`src/rtl/uart_pkg.sv`:
```
// ============================================================================
// Module      : uart_pkg
// Description : Shared types and constants for the UART demo line-echo path.
// Revision    : 1.0 - initial release
// ============================================================================
`default_nettype none

package uart_pkg;

  typedef enum logic [2:0] {
    COLLECT   = 3'd0,
    WAIT_RDY  = 3'd1,
    SEND_CHAR = 3'd2,
    GUARD     = 3'd3
  } echo_state_e;

  localparam logic [7:0] c_ascii_lf    = 8'h0A;
  localparam logic [7:0] c_ascii_cr    = 8'h0D;
  localparam logic [7:0] c_ascii_space = 8'h20;
  localparam logic [7:0] c_ascii_excl  = 8'h21;
  localparam logic [7:0] c_ascii_0     = 8'h30;
  localparam logic [7:0] c_ascii_a_uc  = 8'h41;
  localparam logic [7:0] c_ascii_a_lc  = 8'h61;

  localparam logic [7:0] c_term_default = c_ascii_lf;

endpackage

`default_nettype wire

```
`src/rtl/line_buf.sv`:
```
// ============================================================================
// Module      : line_buf
// Description : DEPTH x 8 RAM, synchronous write, one-cycle registered read.
// Revision    : 1.0 - initial release
// ============================================================================
`default_nettype none

module line_buf #(
  parameter int unsigned DEPTH = 16
) (
  input  logic                     CLK,
  input  logic                     we,
  input  logic [$clog2(DEPTH)-1:0] waddr,
  input  logic [7:0]               wdata,
  input  logic [$clog2(DEPTH)-1:0] raddr,
  output logic [7:0]               rdata
);

  logic [7:0] mem_q [DEPTH];

  // Contents are deliberately not reset so this maps onto distributed/block RAM.
  always_ff @(posedge CLK) begin
    if (we) begin
      mem_q[waddr] <= wdata;
    end
    rdata <= mem_q[raddr];
  end

endmodule

`default_nettype wire

```
`src/rtl/line_echo.sv`:
```
// ============================================================================
// Module      : line_echo
// Description : Buffers a received line, then replays it via the TX send/ready handshake.
// Revision    : 1.0 - initial release
// ============================================================================
`default_nettype none

module line_echo
  import uart_pkg::*;
#(
  parameter int unsigned DEPTH = 16,
  parameter logic [7:0]  TERM  = c_term_default
) (
  input  logic       CLK,
  input  logic       RST,
  input  logic [7:0] recv_data,
  input  logic       vald_data,
  input  logic       ready,
  output logic       send,
  output logic [7:0] send_data,
  output logic       busy,
  output logic       drop
);

  localparam int unsigned   AW      = $clog2(DEPTH);
  localparam int unsigned   CW      = AW + 1;
  localparam logic [CW-1:0] c_depth = CW'(DEPTH);

  echo_state_e   state_q, state_d;
  logic [CW-1:0] wr_cnt_q, wr_cnt_d;
  logic [CW-1:0] rd_idx_q, rd_idx_d;
  logic          send_q, send_d;
  logic          busy_q, busy_d;
  logic          drop_q, drop_d;
  logic [7:0]    hold_q, hold_d;
  logic          buf_we;
  logic [7:0]    buf_rdata;

  line_buf #(
    .DEPTH (DEPTH)
  ) u_line_buf (
    .CLK   (CLK),
    .we    (buf_we),
    .waddr (wr_cnt_q[AW-1:0]),
    .wdata (recv_data),
    .raddr (rd_idx_q[AW-1:0]),
    .rdata (buf_rdata)
  );

  always_comb begin
    state_d  = state_q;
    wr_cnt_d = wr_cnt_q;
    rd_idx_d = rd_idx_q;
    drop_d   = drop_q;
    hold_d   = hold_q;
    buf_we   = 1'b0;

    unique case (state_q)
      COLLECT: begin
        if (vald_data) begin
          buf_we   = 1'b1;
          wr_cnt_d = wr_cnt_q + 1'b1;
          if ((recv_data == TERM) || (wr_cnt_d == c_depth)) begin
            state_d  = WAIT_RDY;
            rd_idx_d = '0;
          end
        end
      end
      WAIT_RDY: begin
        if (ready) begin
          if (rd_idx_q == wr_cnt_q) begin
            state_d  = COLLECT;
            wr_cnt_d = '0;
          end else begin
            state_d = SEND_CHAR;
          end
        end
      end
      SEND_CHAR: begin
        // RAM output already reflects buf[rd_idx] this cycle; latch it so it holds after send.
        hold_d   = buf_rdata;
        rd_idx_d = rd_idx_q + 1'b1;
        state_d  = GUARD;
      end
      GUARD: begin
        state_d = WAIT_RDY;
      end
      default: begin
        state_d = COLLECT;
      end
    endcase

    if (vald_data && (state_q != COLLECT)) begin
      drop_d = 1'b1;
    end

    send_d = (state_d == SEND_CHAR);
    busy_d = (state_d != COLLECT);
  end

  always_ff @(posedge CLK) begin
    if (RST) begin
      state_q  <= COLLECT;
      wr_cnt_q <= '0;
      rd_idx_q <= '0;
      send_q   <= 1'b0;
      busy_q   <= 1'b0;
      drop_q   <= 1'b0;
      hold_q   <= 8'h00;
    end else begin
      state_q  <= state_d;
      wr_cnt_q <= wr_cnt_d;
      rd_idx_q <= rd_idx_d;
      send_q   <= send_d;
      busy_q   <= busy_d;
      drop_q   <= drop_d;
      hold_q   <= hold_d;
    end
  end

  assign send      = send_q;
  assign send_data = send_q ? buf_rdata : hold_q;
  assign busy      = busy_q;
  assign drop      = drop_q;

endmodule

`default_nettype wire

```
`config.mk`:
```
export PLATFORM = ihp-sg13g2
export DESIGN_NAME = line_echo
export DESIGN_NICKNAME = d
export VERILOG_FILES = /design/src/rtl/uart_pkg.sv /design/src/rtl/line_buf.sv /design/src/rtl/line_echo.sv
export SDC_FILE = /design/constraint.sdc
export NUM_CORES = 1
export LEC_CHECK = 0
export ABC_AREA = 1
export BUFFER_PORTS_ARGS = -buffer_cell sg13g2_buf_2
export CORE_UTILIZATION = 35
export CTS_BUF_LIST = sg13g2_buf_4 sg13g2_buf_8 sg13g2_buf_16
export DETAILED_ROUTE_END_ITERATION = 8
export GPL_TIMING_DRIVEN = 1
export HOLD_SLACK_MARGIN = 0.08
export PLACE_DENSITY = 0.59
export SKIP_LAST_GASP = 1
export SLEW_MARGIN = 20
export SYNTH_ARGS = -nofsm -noshare
export SYNTH_HDL_FRONTEND = slang
export SYNTH_SLANG_ARGS = --single-unit
```
`constraint.sdc`:
```
create_clock -name CLK -period 1 [get_ports CLK]
set_input_delay 0.15 -clock CLK [delete_from_list [all_inputs] [get_ports CLK]]
set_output_delay 0.15 -clock CLK [all_outputs]
set_load 0.01 [all_outputs]
```
Yosys cells after proc, flatten, opt, wreduce, memory -nomap -nowiden
Memories as Yosys holds them, arrays and structs flattened. A register that Yosys moved wholly into a read port is not among the register bits.
Cells that the tools add are included.

operators by class
  add/subtract/negate cells = 2
  eq/ne operators = 11
  multiplexer cells = 17
  reduce and logical (&&, ||, !) cells = 9

operators by type and width
  operator             count
  $mux 5               5
  $pmux 5 s2           2
  $pmux 3 s4           1
  $add 5x1->5 const B  2
  $eq 3x2->1 const B   3
  $mux 3               3
  $eq 8x4->1 const B   1
  $mux 8               1
  $ne 2x2->1 const B   4
  $reduce_bool 3->1    2
  $eq 5x5->1           1
  $eq 5x5->1 const B   1
  $mux 1               4
  $reduce_and 4->1     1
  $reduce_bool 2->1    2
  $eq 3x1->1 const B   1
  $logic_not 3->1      1
  $reduce_and 3->1     1
  $mux 2               1
  $logic_and 1x1->1    1
  $logic_or 1x1->1     1

word-level totals
  register bits after elaboration = 24
  RAM bits = 128
  memories kept = 1

memories
  memory            depth  width  rd ports  clocked after memory_dff  wr ports  RTL line        RTL
  u_line_buf.mem_q  16     8      1         1                         1         line_buf.sv:19  logic [7:0] mem_q [DEPTH];

Logic depth before layout (Yosys ltp)
  word-level depth = 7
  depth in mapped cells = 11
  gate-level depth less buffers = 10

By module
From an unflattened synthesis, not the netlist that was laid out.

second synthesis, totals
  cells, all modules = 950
  area total of the unflattened synthesis = 14464.4 um^2

modules (own cells, without submodules)
  module     instances  cells each  area an instance (um^2)  sequential area each (um^2)
  line_buf   1          782         12134.7                  6662.5
  line_echo  1          168         2329.7                   1126.7

Worst setup path before layout
Ideal clock, no wire load.

  path type = flip-flop to flip-flop
  start point = register state_q[0]
  end point = memory u_line_buf.mem_q[8][7]
  library setup time = 0.128 ns
  arrival time = 0.867 ns
  data required time = 0.872 ns
  setup slack = 0.005 ns
  cell stages (with the launch flop) = 9
  buffers on the path = 1
  period minus slack after synthesis = 0.995 ns
  cell sequence = dfrbpq_1 > inv_4 > nand3_1 > inv_2 > nand2_2 > nor2_2 > nand2_2 > buf_4 > o21ai_1

on the way
  word-level cells in the longest chain between the ends = 4

RTL lines
  what                          RTL line          RTL
  from (decl)                   line_echo.sv:29   echo_state_e state_q, state_d;
  from (signal assigned)        line_echo.sv:111  state_q <= state_d;
  $logic_not 3->1               line_echo.sv:58   unique case (state_q)
  $mux 1                        line_echo.sv:58
  $mux 1                        line_buf.sv:23    if (we) begin
  $mux 1 (implied by the code)  line_buf.sv:24    mem_q[waddr] <= wdata;
  to (decl)                     line_buf.sv:19

No other way between the ends.

Final worst setup path
  start point = register state_q[0]
  end point = memory u_line_buf.mem_q[0][2]

Same word-level chain as after synthesis.

==> results.toml <==
[run_status]
status = "finished, violations left"
violations = "fanout limit, setup timing"

[yosys]
synth.mux.area_fraction = 0
ys_seq_area_frac = 0.564
synth_comb_area_leader = "simple AND/OR/NAND/NOR gates"
synthXorXnorAreaFrac = 0.00525
synth-seq-cells = 159
synth_cell_types = 25
synthCells = 860
synthSimpleGateAreaFrac = 0.220
syn_avg_cell_area_um2 = 16.1
yosysWarnings = 1
synth_compound_area_frac = 0.144
syn-cell-area_um2 = 13800

[floorplan]
die-width_um = 234
rows = 52
core_um2 = 39000
die_h_um = 234
die_area_um2 = 54600
ios = 23
start_util = 0.355
tapCellCount = 0

[drt]
wl_metal4_mm = 1.06
wirelength_mm = 29.9
vias = 6686
drt_iter0_markers = 309
wl_metal2_mm = 15.2
wl_per_cell_um = 24.2
dr_wl_metal3_mm = 13.7
drt_first_pass_iters = 5
drcViolationCount = 0
vias_per_cell = 5.41
postRouteAntennaNets = 0

[clocking]
clockBufferDepth = 3
insertion_delay_ns = 0.37
cts_tree = "built"
root_buffer = "buf_8"
h-tree-depth = 5
cts.sinks = 159
cts_made_buffers = 49
path_clk_slew_ns = 0.03

[sta]
timing.fmax_ghz = 0.844
worst_slew_pin_slew_ns = 0.236
setup-tns-final_ns = -16.89
layout_min_cycle_time_ns = 1.18
setup_violations = 155
slew-limit-headroom = 0.906
fin_crit_sh = 1.18
maxSlewViolCount = 0
fanout_violations = 1
fin_ws_ns = -0.185
skew_ns = 0.00743
finalHoldViolations = 0
rsz0062_at_grt = "yes"
hold_slack_ns = 0.105

[placement]
place_area_um2 = 16500
dpl.hpwl_mm = 22.1
numPortBuffers = 22
dp.cells = 1155
gp_congestion = 0.452

[worst_setup_path]
crit_path_start_kind = "flip-flop"
r2r-start = "state_q[0]"
endpoint_kind = "flip-flop"
critPathMaxFanout = 6
arrival_ns = 1.41
crit_type = "reg2reg"
setup.worst_path.start = "state_q[0]"
cp.required_ns = 1.22

[worst_hold_path]
min-delay-path-class = "in2reg"
min_from = "recv_data[6]"

[power]
powerDensity_nw_per_um2 = 920
peakVddDrop_mv = 24.6
leakagePower_nw = 1380

[layout]
nNetsFinal = 1248
diodes = 0
final_cells = 1235
drive_gt1_frac = 0.194
layout.cells.most_common = "nand2_1"
syn_to_final_growth_pct = 37.2
fin_area_um2 = 19000
utilization = 0.487
final_cell_mix = "nand2_1 (166), tiehi (159), o21ai_1 (151), dfrbpq_1 (151), buf_1 (96)"

[global_routing]
grt-ovfl-total = 0
antenna_found_initial = 0
grtUsageTotal = 0.0734
grt_max_degree = 17
grt_pass1_vias = 6812
grt_first_pass_wirelength_mm = 45.7

[flow_run]
max_cap_viol_count = 0
==> state kept, by name, summed over array words and instances, names as in the netlist <==
| register | flops |
|---|---|
| u_line_buf.rdata | 8 |
| busy | 1 |
| hold_q | 8 |
| u_line_buf.mem_q | 128 |
| wr_cnt_q | 5 |
| drop | 1 |
| state_q | 2 |
| send | 1 |
| rd_idx_q | 5 |
==> path summary, 6_finish.rpt <==
check	slack [ns]	cells past startpoint	to
worst max-delay path	-0.18	8	u_line_buf.mem_q[0][2]
worst min-delay path	0.11	4	u_line_buf.mem_q[0][6]
worst max register to register	-0.18	8	u_line_buf.mem_q[0][2]
worst min register to register	0.29	2	u_line_buf.mem_q[4][5]
==> layer usage <==
metal   vias to the layer above  GRT usage  part of all wire
Metal5                        -          0           0.00047
Metal1                     3581          -                 -
Metal4                        2    0.00208             0.035
Metal2                     2957      0.172              0.51
Metal3                      146      0.125              0.46
==> metrics by stage <==
| stage | total power, mW | setup slack (ns) |
|---|---|---|
| after global routing | 18.0 | -0.276 |
| after global placement | 10.5 | -0.238 |
| final | 17.4 | -0.185 |
| after detailed placement | 10.6 | -0.229 |
| after CTS | 17.5 | -0.173 |
| after floorplan | 10.2 | 0.00496 |
==> Yosys cell counts <==
cell | instances | area [um2]
inv_1 | 37 | 201
nor2_2 | 6 | 65.3
nor2b_1 | 5 | 45.4
dfrbpq_1 | 159 | 7790
inv_4 | 1 | 10.9
buf_8 | 2 | 47.2
a21o_1 | 1 | 12.7
inv_2 | 3 | 21.8
tiehi | 1 | 7.26
nor2_1 | 21 | 152
buf_1 | 25 | 181
nand3b_1 | 2 | 25.4
nand2_2 | 10 | 109
nand2_1 | 182 | 1320
nor3_1 | 4 | 36.3
a21oi_1 | 50 | 454
o21ai_1 | 151 | 1370
xor2_1 | 2 | 29.0
nand2b_1 | 57 | 517
xnor2_1 | 3 | 43.5
a22oi_1 | 12 | 130
nand3_1 | 84 | 762
buf_2 | 23 | 209
a221oi_1 | 2 | 29.0
buf_4 | 17 | 247
==> critical path, stage by stage (launching register included) <==
cell and delay, ns:
dfrbpq_2 0.19, inv_4 0.02, nand3_1 0.17, inv_2 0.08
buf_2 0.12, nand3_1 0.13, buf_4 0.13, buf_4 0.09
o21ai_1 0.11
==> layout make-up <==
class / instances / area (um2)
tie cells: 159 / 1150
clock inverters: 1 / 5.44
flip-flops and latches: 159 / 7800
fillers: 2282 / 20000
repair buffers: 234 / 3050
clock buffers: 49 / 1500
inverters: 41 / 258
multi-input cells: 592 / 5190
==> timing repair <==
action,in CTS,in global routing
hold buffers,4,0
setup buffers,10,16
pin swaps,28,27
endpoints found under the hold margin,12,0
setup endpoints to repair,164,164
gates resized for setup,60,37
==> logic make-up after synthesis <==
group / after synthesis
simple gates: 371
compound gates: 216
flops: 159
buf+inv: 108
xor+xnor: 5
other cells: 1
==> power breakdown <==
part / internal, mW / switching, mW
clock network: 4.74 / 2.17
registers: 9.39 / 0.186
logic: 0.410 / 0.546
(Power assumes the default switching activity.)
